$ cat src/rtl/synth_pkg.sv
// Shared types for the time-multiplexed voice mixer.
// Waveform codes, sweep FSM states and the mix width helper.
package synth_pkg;

  typedef enum logic [1:0] {
    WAVE_SQUARE = 2'b00,
    WAVE_SAW    = 2'b01,
    WAVE_TRI    = 2'b10,
    WAVE_OFF    = 2'b11
  } waveform_t;

  typedef enum logic [1:0] {
    IDLE  = 2'b00,
    SWEEP = 2'b01,
    DONE  = 2'b10
  } mixer_state_t;

  // Width that holds the sum of num_voices full-scale samples.
  function automatic int mix_width(int sample_w, int num_voices);
    return sample_w + $clog2(num_voices);
  endfunction

endpackage

$ cat src/rtl/synth_voice_mixer_wave_shaper.sv
// Combinational waveform generator shared by every voice slot.
// Maps the top phase bits to a square, saw or triangle sample.
module wave_shaper
  import synth_pkg::*;
#(
  parameter int SAMPLE_W = 11
) (
  input  logic [SAMPLE_W-1:0] p,
  input  waveform_t           wave,
  output logic [SAMPLE_W-1:0] sample
);

  logic [SAMPLE_W-1:0] t;

  assign t = {p[SAMPLE_W-2:0], 1'b0};

  // Select the waveform shape for the current phase.
  always_comb begin
    sample = '0;
    unique case (wave)
      WAVE_SQUARE: sample = {SAMPLE_W{p[SAMPLE_W-1]}};
      WAVE_SAW:    sample = p;
      WAVE_TRI:    sample = p[SAMPLE_W-1] ? ~t : t;
      WAVE_OFF:    sample = '0;
      default:     sample = '0;
    endcase
  end

endmodule

$ cat src/rtl/synth_voice_mixer.sv
// N-voice synthesiser: one voice per clock, summed once per sample.
// Config writes land in shadow regs and go live on the tick.
module synth_voice_mixer
  import synth_pkg::*;
#(
  parameter int NUM_VOICES = 4,
  parameter int SAMPLE_W   = 11,
  parameter int PHASE_W    = 16,
  parameter int TICK_DIV   = 1024,
  localparam int VID_W     = $clog2(NUM_VOICES),
  localparam int OUT_W     = mix_width(SAMPLE_W, NUM_VOICES)
) (
  input  logic                  clk,
  input  logic                  rst,
  input  logic                  cfg_we,
  input  logic [VID_W-1:0]      cfg_voice,
  input  logic [PHASE_W-1:0]    cfg_phase_inc,
  input  logic [1:0]            cfg_waveform,
  input  logic [NUM_VOICES-1:0] gate,
  output logic [OUT_W-1:0]      sample_out,
  output logic                  sample_valid,
  output logic                  busy
);

  localparam int CNT_W = $clog2(TICK_DIV);

  logic [CNT_W-1:0]   cnt;
  logic               tick;
  mixer_state_t       state_q;
  mixer_state_t       state_d;
  logic [VID_W-1:0]   vidx;
  logic               last;
  logic [OUT_W-1:0]   acc;
  logic [OUT_W-1:0]   acc_next;
  logic               cur_gate;
  logic               cur_on;
  logic [SAMPLE_W-1:0] cur_p;
  logic [SAMPLE_W-1:0] cur_sample;

  logic [PHASE_W-1:0] phase   [NUM_VOICES];
  logic [PHASE_W-1:0] sh_inc  [NUM_VOICES];
  waveform_t          sh_wave [NUM_VOICES];
  logic [PHASE_W-1:0] act_inc [NUM_VOICES];
  waveform_t          act_wave[NUM_VOICES];

  assign tick = (cnt == CNT_W'(TICK_DIV - 1));
  assign last = (vidx == VID_W'(NUM_VOICES - 1));
  assign busy = (state_q == SWEEP);

  // Free-running sample-period divider.
  always_ff @(posedge clk) begin
    if (rst)       cnt <= '0;
    else if (tick) cnt <= '0;
    else           cnt <= cnt + 1'b1;
  end

  // Shadow capture on write, shadow-to-active copy on tick.
  always_ff @(posedge clk) begin
    if (rst) begin
      for (int i = 0; i < NUM_VOICES; i++) begin
        sh_inc[i]   <= '0;
        sh_wave[i]  <= WAVE_OFF;
        act_inc[i]  <= '0;
        act_wave[i] <= WAVE_OFF;
      end
    end else begin
      if (cfg_we && (int'(cfg_voice) < NUM_VOICES)) begin
        sh_inc[cfg_voice]  <= cfg_phase_inc;
        sh_wave[cfg_voice] <= waveform_t'(cfg_waveform);
      end
      if (tick) begin
        for (int i = 0; i < NUM_VOICES; i++) begin
          act_inc[i]  <= sh_inc[i];
          act_wave[i] <= sh_wave[i];
        end
      end
    end
  end

  assign cur_gate = gate[vidx];
  assign cur_on   = cur_gate && (act_wave[vidx] != WAVE_OFF);
  assign cur_p    = phase[vidx][PHASE_W-1 -: SAMPLE_W];

  wave_shaper #(
    .SAMPLE_W (SAMPLE_W)
  ) u_shaper (
    .p      (cur_p),
    .wave   (act_wave[vidx]),
    .sample (cur_sample)
  );

  assign acc_next = cur_on ? acc + OUT_W'(cur_sample) : acc;

  // Sweep state register.
  always_ff @(posedge clk) begin
    if (rst) state_q <= IDLE;
    else     state_q <= state_d;
  end

  // Sweep next-state logic.
  always_comb begin
    state_d = state_q;
    unique case (state_q)
      IDLE:    if (tick) state_d = SWEEP;
      SWEEP:   if (last) state_d = DONE;
      DONE:    state_d = IDLE;
      default: state_d = IDLE;
    endcase
  end

  // Per-voice accumulate, phase update and sample publish.
  always_ff @(posedge clk) begin
    if (rst) begin
      acc          <= '0;
      vidx         <= '0;
      sample_out   <= '0;
      sample_valid <= 1'b0;
      for (int i = 0; i < NUM_VOICES; i++) phase[i] <= '0;
    end else begin
      sample_valid <= 1'b0;
      if (state_q == IDLE && tick) begin
        acc  <= '0;
        vidx <= '0;
      end
      if (state_q == SWEEP) begin
        acc  <= acc_next;
        vidx <= vidx + 1'b1;
        if (cur_gate) phase[vidx] <= phase[vidx] + act_inc[vidx];
        else          phase[vidx] <= '0;
        if (last) begin
          sample_out   <= acc_next;
          sample_valid <= 1'b1;
        end
      end
    end
  end

endmodule

$ cat config.mk
export PLATFORM = ihp-sg13g2
export DESIGN_NAME = synth_voice_mixer
export DESIGN_NICKNAME = d
export VERILOG_FILES = /design/src/rtl/synth_pkg.sv /design/src/rtl/synth_voice_mixer_wave_shaper.sv /design/src/rtl/synth_voice_mixer.sv
export SDC_FILE = /design/constraint.sdc
export NUM_CORES = 1
export LEC_CHECK = 0
export BUFFER_PORTS_ARGS = -buffer_cell sg13g2_buf_2
export CORE_MARGIN = 20
export CORE_UTILIZATION = 45
export DETAILED_ROUTE_END_ITERATION = 10
export PLACE_DENSITY = 0.68
export SLEW_MARGIN = 20
export SYNTH_ARGS = -nofsm -noshare
export SYNTH_HDL_FRONTEND = slang
export SYNTH_SLANG_ARGS = --single-unit
$ cat constraint.sdc
create_clock -name clk -period 5.67 [get_ports clk]
set_clock_uncertainty 0.05 [all_clocks]
set_input_delay 1.134 -clock clk [delete_from_list [all_inputs] [get_ports clk]]
set_output_delay 1.134 -clock clk [all_outputs]
set_load 0.02 [all_outputs]
; Word-level counts from Yosys, hierarchy flattened
; Memory sizes are Yosys's and may differ from the RTL's. A register that Yosys moved wholly into a read port is not among the register bits.
; Index checks and enable logic that the tools add are counted.
[op_classes]
n_mux = 53
magnitude_cmp = 1
n_reduce_logical = 12
add_sub_neg = 4
eq_ne = 9
n_bitwise = 11
[ops]
columns = cell, n
row1 = 16-bit 2-to-1 mux, 7
row2 = 11-bit case mux with 4 select lines, 1
row3 = 13-bit 2-to-1 mux, 3
row4 = 2-bit 2-to-1 mux, 18
row5 = 16-bit OR reduction, 2
row6 = 1-bit 2-to-1 mux, 21
row7 = 16-bit adder, 1
row8 = 13-bit by 11-bit adder with 13-bit output, 1
row9 = 11-bit 2-to-1 mux, 1
row10 = 11-bit NOT, 1
row11 = 10-bit by 1-bit adder with 10-bit output (second input constant), 1
row12 = 10-bit == test (second input constant), 1
row13 = 1-bit OR, 9
row14 = 2-bit == test (second input constant), 3
row15 = 2-bit OR reduction, 3
row16 = 2-bit by 1-bit == test with 1-bit output (second input constant), 2
row17 = 2-bit logical NOT, 2
row18 = 2-bit != test (second input constant), 2
row19 = 2-bit case mux with 2 select lines, 1
row20 = 2-bit AND reduction, 2
row21 = 2-bit by 3-bit less-than comparator with 1-bit output (second input constant), 1
row22 = 2-bit by 1-bit adder with 2-bit output (second input constant), 1
row23 = 1-bit binary-select mux with 2-bit select, 1
row24 = 1-bit logical AND, 2
row25 = 3 further kinds, 3
[word_totals]
memories = 5
word_cells = 101
output_inout_bits = 15
ram_bits = 208
ff_bits = 41
[memory_table]
columns = memory, depth, word_bits, rd, rd_clocked_by_memory_dff, write_ports, line
row1 = act_inc, 4, 16, 1, 1, 4, synth_voice_mixer.sv:43  ; logic [PHASE_W-1:0] act_inc [NUM_VOICES];
row2 = phase, 4, 16, 1, 1, 4, synth_voice_mixer.sv:40  ; logic [PHASE_W-1:0] phase [NUM_VOICES];
row3 = sh_inc, 4, 16, 4, 0, 4, synth_voice_mixer.sv:41  ; logic [PHASE_W-1:0] sh_inc [NUM_VOICES];
row4 = act_wave, 4, 2, 1, 1, 4, synth_voice_mixer.sv:44  ; waveform_t act_wave[NUM_VOICES];
row5 = sh_wave, 4, 2, 4, 0, 4, synth_voice_mixer.sv:42  ; waveform_t sh_wave [NUM_VOICES];

; Longest topological paths before layout
; Gate-level depths: netlist of the first run.
[logic_depth]
depth_word = 9
ltp_mapped = 17

; Cells and area by module
; Synthesis of the first run repeated with hierarchy kept, for this count alone.
[unflattened]
hier_cells = 1365
hier_area_um2 = 23634.9
[by_module_without_submodules]
columns = module, n_inst, cells_per_inst, seq_area_each_um2, area_each_um2
row1 = synth_voice_mixer, 1, 1306, 12296.2, 23052.8
row2 = wave_shaper, 1, 59, 0.0, 582.1

; Worst setup path before layout of the first run
; Ideal clock, no wire load.
[synth_timing]
path_type = register to register
startpoint = register (tool-made name)
endpoint = register sample_out[10]
period_less_slack_ns = 2.266
setup_slack_ns = 3.404
path_buffers = 4
path_stages_with_launch = 18
t_arrival_ns = 2.097
required_time_ns = 5.501
cell_sequence = dfrbpq_1 -> buf_16 -> buf_8 -> mux4_1 -> buf_2 -> nand2_1 -> nand3_1 -> and2_1 -> a221oi_1 -> a21oi_2 -> and3_2 -> nor4_1 -> nor4_2 -> nand3b_1 -> buf_4 -> xnor2_1 -> or4_1 -> nand3_1
[synth_rtl]
columns = item, line
row1 = to (signal assigned), synth_voice_mixer.sv:131  ; sample_out <= acc_next;
row2 = to (decl), synth_voice_mixer.sv:20  ; output logic [OUT_W-1:0] sample_out,

==> results of run 1 <==
area by class of cell:
type / count / area (um^2) / area share [%]
multi-input combinational: 941 / 10200 / 37.2
inverter: 32 / 174 / 0.638
clock buffer: 42 / 1710 / 6.26
sequential: 251 / 12300 / 45.0
timing repair buffer: 149 / 1160 / 4.23
tie: 251 / 1820 / 6.67
cell usage after synthesis, types with 5 or more instances:
| cell | instances | share of area, % |
|---|---|---|
| a21o_1 | 14 | 0.75 |
| a21oi_1 | 88 | 3.4 |
| a21oi_2 | 5 | 0.31 |
| a22oi_1 | 17 | 0.78 |
| and2_1 | 10 | 0.38 |
| buf_1 | 84 | 2.6 |
| buf_2 | 5 | 0.19 |
| buf_4 | 8 | 0.49 |
| buf_8 | 6 | 0.60 |
| dfrbpq_1 | 251 | 52 |
| inv_1 | 32 | 0.74 |
| mux2_1 | 50 | 3.8 |
| mux4_1 | 35 | 5.7 |
| nand2_1 | 266 | 8.2 |
| nand2b_1 | 27 | 1.0 |
| nand3_1 | 20 | 0.77 |
| nand3b_1 | 49 | 2.6 |
| nor2_1 | 49 | 1.5 |
| nor2b_1 | 52 | 2.0 |
| nor3_1 | 12 | 0.46 |
| o21ai_1 | 139 | 5.3 |
| or2_1 | 21 | 0.81 |
| xnor2_1 | 41 | 2.5 |
| xor2_1 | 17 | 1.0 |
how the worst min path moves through the flow:
stage	depth (start not counted)	slack, ns	from	endpoint
after floorplan	2	0.21	sh_inc[3][0]$_DFFE_PP_	sh_inc[3][0]$_DFFE_PP_
after global placement	2	0.22	sh_inc[3][15]$_DFFE_PP_	sh_inc[3][15]$_DFFE_PP_
after detailed placement	2	0.23	sample_out[8]$_SDFFE_PP0P_	sample_out[8]$_SDFFE_PP0P_
after CTS	2	0.23	sample_out[8]$_SDFFE_PP0P_	sample_out[8]$_SDFFE_PP0P_
after global routing	2	0.25	phase[3][1]$_DFFE_PP_	phase[3][1]$_DFFE_PP_
final	2	0.23	sample_out[9]$_SDFFE_PP0P_	sample_out[9]$_SDFFE_PP0P_
layer usage:
layer   up-vias  part of all wire (%)
Metal3      102                    44
Metal1     5166                     -
Metal5        -                 0.018
Metal2     4185                    55
Metal4        2                   1.2
metrics by stage:
step | hold WS, ns | util (%) | worst slack (ns) | total power (uW) | cell area (um^2)
2_1_floorplan | 0.212 | - | 3.40 | 2500 | 25400
3_3_place_gp | 0.221 | 50.2 | 2.52 | 2520 | 25600
3_5_place_dp | 0.226 | 50.2 | 2.46 | 2530 | 25600
4_1_cts | 0.234 | 53.6 | 2.43 | 3990 | 27300
5_1_grt | 0.248 | 53.6 | 2.18 | 4070 | 27300
6_report | 0.231 | 53.6 | 2.41 | 3980 | 27300
registers in the layout, summed over array words and instances, names as in the netlist, named ones only:
signal,count
sh_inc,64
cnt,10
acc,13
vidx,2
sample_valid,1
state_q,2
act_inc,64
sample_out,13
phase,64
act_wave,8
sh_wave,8
cell families (layout without fill, tap and decap cells):
| group | count (synthesis) | after routing | synth area share (%) |
|---|---|---|---|
| simple gates | 531 | 531 | 19.2 |
| compound gates | 267 | 267 | 10.8 |
| mux | 85 | 85 | 9.50 |
| flops | 251 | 251 | 52.1 |
| buf+inv | 136 | 223 | 4.80 |
| xor+xnor | 58 | 58 | 3.57 |
| other cells | 1 | 251 | 0.0308 |
power breakdown:
| part | switching, uW | internal [uW] |
|---|---|---|
| clock | 507 | 961 |
| combinational | 56.9 | 31.2 |
| sequential | 8.03 | 2410 |
critical path: stages (launching register included):
cell	delay (ns)
dfrbpq_1	0.20
buf_1	0.34
buf_1	0.33
buf_1	0.39
mux4_1	0.36
nor2_1	0.13
nor2b_1	0.06
o21ai_1	0.14
o21ai_1	0.14
a21oi_1	0.13
o21ai_1	0.11
nand4_1	0.08
nand3_1	0.14
a221oi_1	0.15
nor2_1	0.08
xnor2_1	0.17
o21ai_1	0.12
==> out/metrics.cfg, run 1 <==
[job]
maxCapViolCount = 0

[sta]
fin_tns_setup_ns = 0
clock.fmax_ghz = 0.307
timing.final.max_slew_violations = 0
relSlewSlack_pct = 83.7
fin_crit_sh_pct = 57.4
hold_violations = 0
drv_fanout = 0
setup_violations = 0
worst_pin_slew_ns = 0.410
rsz0062_at_grt = no
min_period_ns = 3.26

[detailed_routing]
postRouteAntennaNets = 0
vias = 9455
vias_per_cell = 5.68
drt_iter0_markers = 339
dr.pass1.iters = 6
wl_metal3_mm = 17.3
route.metal4.wl_um = 456
drc = 0
post_drt_wl_per_cell_um = 23.6
metal2_length_mm = 21.6
drt-total-wl_mm = 39.4

[critical_path]
r2r-end = phase[3][15]$_DFFE_PP_
path_class = reg2reg
crit_path_max_fanout = 8
crit_end = phase[3][15]$_DFFE_PP_
endpoint_kind = register
r2r_slack_ns = 2.41
reg2reg_depth = 16
worstPathRequired_ns = 5.78
worst_setup_path_start_kind = register
arrival_ns = 3.37

[synthesis]
syn_avg_cell_area_um2 = 17.7
ys_types = 39
synthFlopType = dfrbpq_1
synth_area_um2 = 23600
synthCells = 1329
synth-seq-cells = 251
seq_area_frac_synth_pct = 52.1
ys.warnings.count = 1

[global_routing]
grt_start_max_net_pins = 9
grt_overflow = 0
grt.busiest_layer = Metal2
grt_pass1_vias = 9978
metal2_usage_pct = 17.7
metal3_usage_pct = 11.7
track_usage_pct = 7.18
grt_first_pass_wirelength_mm = 63.5
grt_util_metal4_pct = 0.00594
antenna_found_initial = 0

[power_and_ir_drop]
p_per_area_nw_per_um2 = 146
p_leak_uw = 1.61
vdd_drop_max_mv = 4.29

[clocking]
clock_latency_ns = 0.30
cts_sinks = 251
ctsHtreeMaxLevel = 3
cts_buffers = 41
clockBufferDepth = 3
clock_tree.root_cell = buf_8
hold_buffers = 0
clk_pin_slew_ns = 0.03
cts_tree = done
cts-resized-gates = 0
cts_setup_buffers = 0

[cells_and_area]
fin_cells = 1666
diodes = 0
layout-drive-gt1-share_pct = 5.88
final_common_cell = nand2_1
nFillCells = 2791
areaGrowthSynthToFinish_pct = 15.8
final_cell_mix = 266 x nand2_1, 251 x dfrbpq_1, 251 x tiehi
final_nets = 1694

[placement]
gp_congestion = 0.489
dp.cells = 1624
port_buffers = 41
dp_hpwl_mm = 30.5

[floorplan]
die_area_um2 = 72300
dieWidth_um = 269
n_tap_cell = 0
coreArea_um2 = 51000
die_height_um = 269
ios = 42
start_util_pct = 46.3
num_rows = 59

[status]
status = complete, no violations

[worst_hold_path]
worstHoldPathType = reg2reg

Power figures use the tool's default switching activity.
==> inputs of run 2 (changes only) <==
==> constraint.sdc (replaced) <==
create_clock -name clk -period 3.1 [get_ports clk]
set_clock_uncertainty 0.05 [all_clocks]
set_input_delay 0.62 -clock clk [delete_from_list [all_inputs] [get_ports clk]]
set_output_delay 0.62 -clock clk [all_outputs]
set_load 0.02 [all_outputs]
==> run 2 against run 1 <==
Net effect: clock-buffer cell count did not move; largest cell class unchanged; final cell count rose by 0.30%; worst setup slack got worse by 2.2 ns.
==> out/metrics.cfg, run 2 (same netlist as run 1, synthesis figures left out) <==
[floorplan]
start_util_pct = 46.3
dieWidth_um = 269
die_area_um2 = 72300
die_height_um = 269
coreArea_um2 = 51000
num_rows = 59
ios = 42
n_tap_cell = 0

[sta]
rsz0062_at_grt = no
hold_violations = 0
min_period_ns = 2.88
worst_pin_slew_ns = 0.695
fin_crit_sh_pct = 92.8
timing.final.max_slew_violations = 0
clock.fmax_ghz = 0.348
fin_tns_setup_ns = 0
relSlewSlack_pct = 72.3
setup_violations = 0
drv_fanout = 0

[critical_path]
arrival_ns = 2.99
crit_path_max_fanout = 8
worstPathRequired_ns = 3.22
path_class = reg2reg
reg2reg_depth = 14
r2r-end = acc[10]$_SDFFE_PP0P_
endpoint_kind = register
r2r_slack_ns = 0.22
worst_setup_path_start_kind = register

[clocking]
clk_pin_slew_ns = 0.03
cts_sinks = 251
cts_setup_buffers = 0
clock_tree.root_cell = buf_8
clockBufferDepth = 3
ctsHtreeMaxLevel = 3
clock_latency_ns = 0.30
cts-resized-gates = 0
hold_buffers = 0
cts_buffers = 41
cts_tree = done

[job]
maxCapViolCount = 0

[detailed_routing]
vias_per_cell = 5.75
drt-total-wl_mm = 39.8
vias = 9602
drc = 0
post_drt_wl_per_cell_um = 23.8
dr.pass1.iters = 4
drt_iter0_markers = 360
postRouteAntennaNets = 0

[worst_hold_path]
worst_hold_path.num_cells = 2
worstHoldEndpoint = phase[3][11]$_DFFE_PP_
worstHoldPathType = reg2reg
worstHoldStart = phase[3][11]$_DFFE_PP_

[global_routing]
antenna_found_initial = 0
grt_start_max_net_pins = 9
metal2_usage_pct = 17.4
grt_first_pass_wirelength_mm = 62.2
grt_overflow = 0
track_usage_pct = 7.10
grt.busiest_layer = Metal2
grt_pass1_vias = 9790
metal3_usage_pct = 11.6
grt_util_metal4_pct = 0.0416

[placement]
dp_hpwl_mm = 30.6
port_buffers = 41
gp_congestion = 0.486

[cells_and_area]
diodes = 0
fin_util_pct = 53.7
layout-drive-gt1-share_pct = 6.52
largestRegisters = act_inc x64, phase x64, sh_inc x64
areaGrowthSynthToFinish_pct = 16.1
final_cell_mix = 266 x nand2_1, 251 x dfrbpq_1, 251 x tiehi
final_nets = 1699
final_common_cell = nand2_1

[power_and_ir_drop]
vdd_drop_max_mv = 7.84
p_leak_uw = 1.60
p_per_area_nw_per_um2 = 266

[status]
status = complete, no violations

## run 2: changes by cell type in the layout (fill, tap and decap cells not counted), sizes merged
cell  delta
buf      +5
## run 2: how the worst max path moves through the flow
stage                        start                           to  slack (ns)  depth (start not counted)
after floorplan           register  sample_out[10]$_SDFFE_PP0P_        0.83                         17
after global placement    register       phase[3][14]$_DFFE_PP_        0.34                         15
after detailed placement  register         acc[10]$_SDFFE_PP0P_        0.24                         14
after CTS                 register         acc[10]$_SDFFE_PP0P_        0.25                         14
after global routing      register   phase[2][14]$_SDFFCE_PN0P_        0.05                         15
final                     register         acc[10]$_SDFFE_PP0P_        0.22                         14
## run 2: final cells by class
class | instances | area (um^2)
Inverter | 32 | 174
Multi-Input combinational cell | 941 | 10200
Sequential cell | 251 | 12300
Fill cell | 2816 | 23600
Clock buffer | 42 | 1710
Timing Repair Buffer | 154 | 1230
Tie cell | 251 | 1820
## run 2: critical path, stage by stage, from the launching register on
cell and delay, ns:
dfrbpq_1 0.37, mux4_1 0.34, nor2b_2 0.20, buf_1 0.19, a22oi_1 0.11, and2_1 0.13, a221oi_1 0.14, a21oi_2 0.11
and3_2 0.12, nor4_1 0.23, nor4_2 0.10, nand3b_1 0.21, xnor2_1 0.19, nand3b_1 0.15, a22oi_1 0.11
## run 2: stage by stage
step | power, uW | instances | worst slack, ns | instance area [um^2] | hold WS (ns)
global placement | 4620 | 1629 | 0.343 | 25700 | 0.220
finish | 7300 | 1671 | 0.223 | 27400 | 0.231
CTS | 7320 | 1671 | 0.248 | 27400 | 0.233
global route | 7470 | 1671 | 0.0539 | 27400 | 0.243
detailed placement | 4620 | 1629 | 0.240 | 25700 | 0.226
floorplan | 4570 | 1579 | 0.834 | 25400 | 0.212
## run 2: routing by layer
| metal | up-vias | wire length (um) |
|---|---|---|
| Metal1 | 5175 | - |
| Metal5 | - | 0 |
| Metal2 | 4299 | 21400 |
| Metal3 | 128 | 17600 |
| Metal4 | 0 | 889 |
## run 2: where the power goes
| part | switching (uW) | internal (uW) |
|---|---|---|
| logic | 104 | 57.7 |
| registers | 14.5 | 4410 |
| clock network | 948 | 1760 |
==> inputs of run 3 (changes only) <==
--- a/config.mk
+++ b/config.mk
@@ -10,6 +10,7 @@
 export CORE_UTILIZATION = 45
 export DETAILED_ROUTE_END_ITERATION = 10
 export PLACE_DENSITY = 0.68
+export RECOVER_POWER = 50
 export SLEW_MARGIN = 20
 export SYNTH_ARGS = -nofsm -noshare
 export SYNTH_HDL_FRONTEND = slang
==> run 3 against run 2 <==
Net effect: hold slack got worse by 0.00057 ns; flip-flop and latch count did not move; power hardly changed; largest power group unchanged; final cell count unchanged; clock power hardly changed; fmax rose by 0.35%; design area decreased by 0.17%; critical path type unchanged; die area did not move; via count down 0.19%; critical path depth unchanged; combinational power barely moved.
==> out/metrics.cfg, run 3 (same netlist as run 1, synthesis figures left out) <==
[clocking]
clock_latency_ns = 0.30
clockBufferDepth = 3
cts_tree = done
ctsHtreeMaxLevel = 3
clock_tree.root_cell = buf_8
cts_setup_buffers = 0
clk_pin_slew_ns = 0.03
cts_sinks = 251
hold_buffers = 0
cts-resized-gates = 0
cts_buffers = 41

[cells_and_area]
largestRegisters = act_inc x64, phase x64, sh_inc x64
final_common_cell = nand2_1
diodes = 0
final_area_um2 = 27300
areaGrowthSynthToFinish_pct = 15.9
final_nets = 1699
layout-drive-gt1-share_pct = 5.15
fin_cells = 1671
nFillCells = 2831
final_cell_mix = 266 x nand2_1, 251 x dfrbpq_1, 251 x tiehi

[sta]
fin_tns_setup_ns = 0
min_period_ns = 2.87
hold_violations = 0
drv_fanout = 0
timing.final.max_slew_violations = 0
setup_violations = 0
worst_pin_slew_ns = 0.676
clock.fmax_ghz = 0.349
relSlewSlack_pct = 73.0
rsz0062_at_grt = no
fin_crit_sh_pct = 92.5

[critical_path]
crit_path_max_fanout = 8
worstPathRequired_ns = 3.22
arrival_ns = 2.98
worst_setup_path_start_kind = register
endpoint_kind = register
path_class = reg2reg

[global_routing]
antenna_found_initial = 0
grt_start_max_net_pins = 9
grt_overflow = 0
grt_pass1_vias = 9790
metal3_usage_pct = 11.6
grt_first_pass_wirelength_mm = 62.2
grt.busiest_layer = Metal2
grt_util_metal4_pct = 0.0416
metal2_usage_pct = 17.4
track_usage_pct = 7.10

[floorplan]
die_height_um = 269
start_util_pct = 46.3
coreArea_um2 = 51000
die_area_um2 = 72300
dieWidth_um = 269
n_tap_cell = 0
num_rows = 59
ios = 42

[placement]
dp.cells = 1629
port_buffers = 41
dpl_cell_area_um2 = 25700
gp_congestion = 0.486
dp_hpwl_mm = 30.6

[power_and_ir_drop]
p_clk_share_pct = 37.1
finalPower_uw = 7300
p_int_uw = 6230
seqPwrFrac_pct = 60.7
swShare_pct = 14.6
vdd_drop_max_mv = 7.84
comb_power_share_pct = 2.2
p_sw_uw = 1070
p_leak_uw = 1.60
p_per_area_nw_per_um2 = 267

[detailed_routing]
dr.pass1.iters = 5
vias_per_cell = 5.74
vias = 9584
postRouteAntennaNets = 0
drt-total-wl_mm = 39.7
post_drt_wl_per_cell_um = 23.8
drt_iter0_markers = 377
drc = 0

[worst_hold_path]
worstHoldStart = phase[3][11]$_DFFE_PP_
worstHoldPathType = reg2reg

[job]
maxCapViolCount = 0

[status]
status = complete, no violations

run 3: worst max-delay path: stages (launching register included):
cell and delay [ns]:
dfrbpq_1 0.37, mux4_1 0.34, nor2b_2 0.20, buf_1 0.19, a22oi_1 0.11, and2_1 0.13
a221oi_1 0.14, a21oi_2 0.11, and3_2 0.12, nor4_1 0.23, nor4_2 0.10, nand3b_1 0.21
xnor2_1 0.19, nand3b_1 0.14, a22oi_1 0.10
run 3: per-stage QoR:
step                hold WS [ns]  utilization [%]  setup slack (ns)
floorplan                  0.212                -             0.834
global placement           0.220             50.4             0.343
detailed placement         0.226             50.4             0.240
CTS                        0.233             53.7             0.248
global route               0.243             53.6            0.0539
finish                     0.231             53.6             0.233
run 3: path summary, 6_finish.rpt:
check	endpoint	slack (ns)	cells past startpoint
hold reg to reg	phase[3][11]$_DFFE_PP_	0.23	2
hold / removal	phase[3][11]$_DFFE_PP_	0.23	2
setup reg to reg	acc[10]$_SDFFE_PP0P_	0.23	14
setup / recovery	acc[10]$_SDFFE_PP0P_	0.23	14
run 3: layout make-up:
cell class	instances	area, um^2	area share (%)
multi-input combinational	941	10200	37.1
timing repair buffer	154	1180	4.32
inverter	32	174	0.637
sequential	251	12300	45.0
clock buffer	42	1710	6.25
tie	251	1820	6.66
run 3: per-layer routing:
metal,part of all wire [%],routed length (um)
Metal3,44,17600
Metal5,0,0
Metal2,54,21400
Metal4,1.8,724
run 3: power groups by stage:
stage | Clock, uW | Sequential [uW] | Combinational [uW]
2_1_floorplan | 0 | 4460 | 111
3_3_place_gp | 0 | 4460 | 156
3_5_place_dp | 0 | 4460 | 157
4_1_cts | 2740 | 4430 | 158
5_1_grt | 2850 | 4430 | 182
6_report | 2710 | 4430 | 161
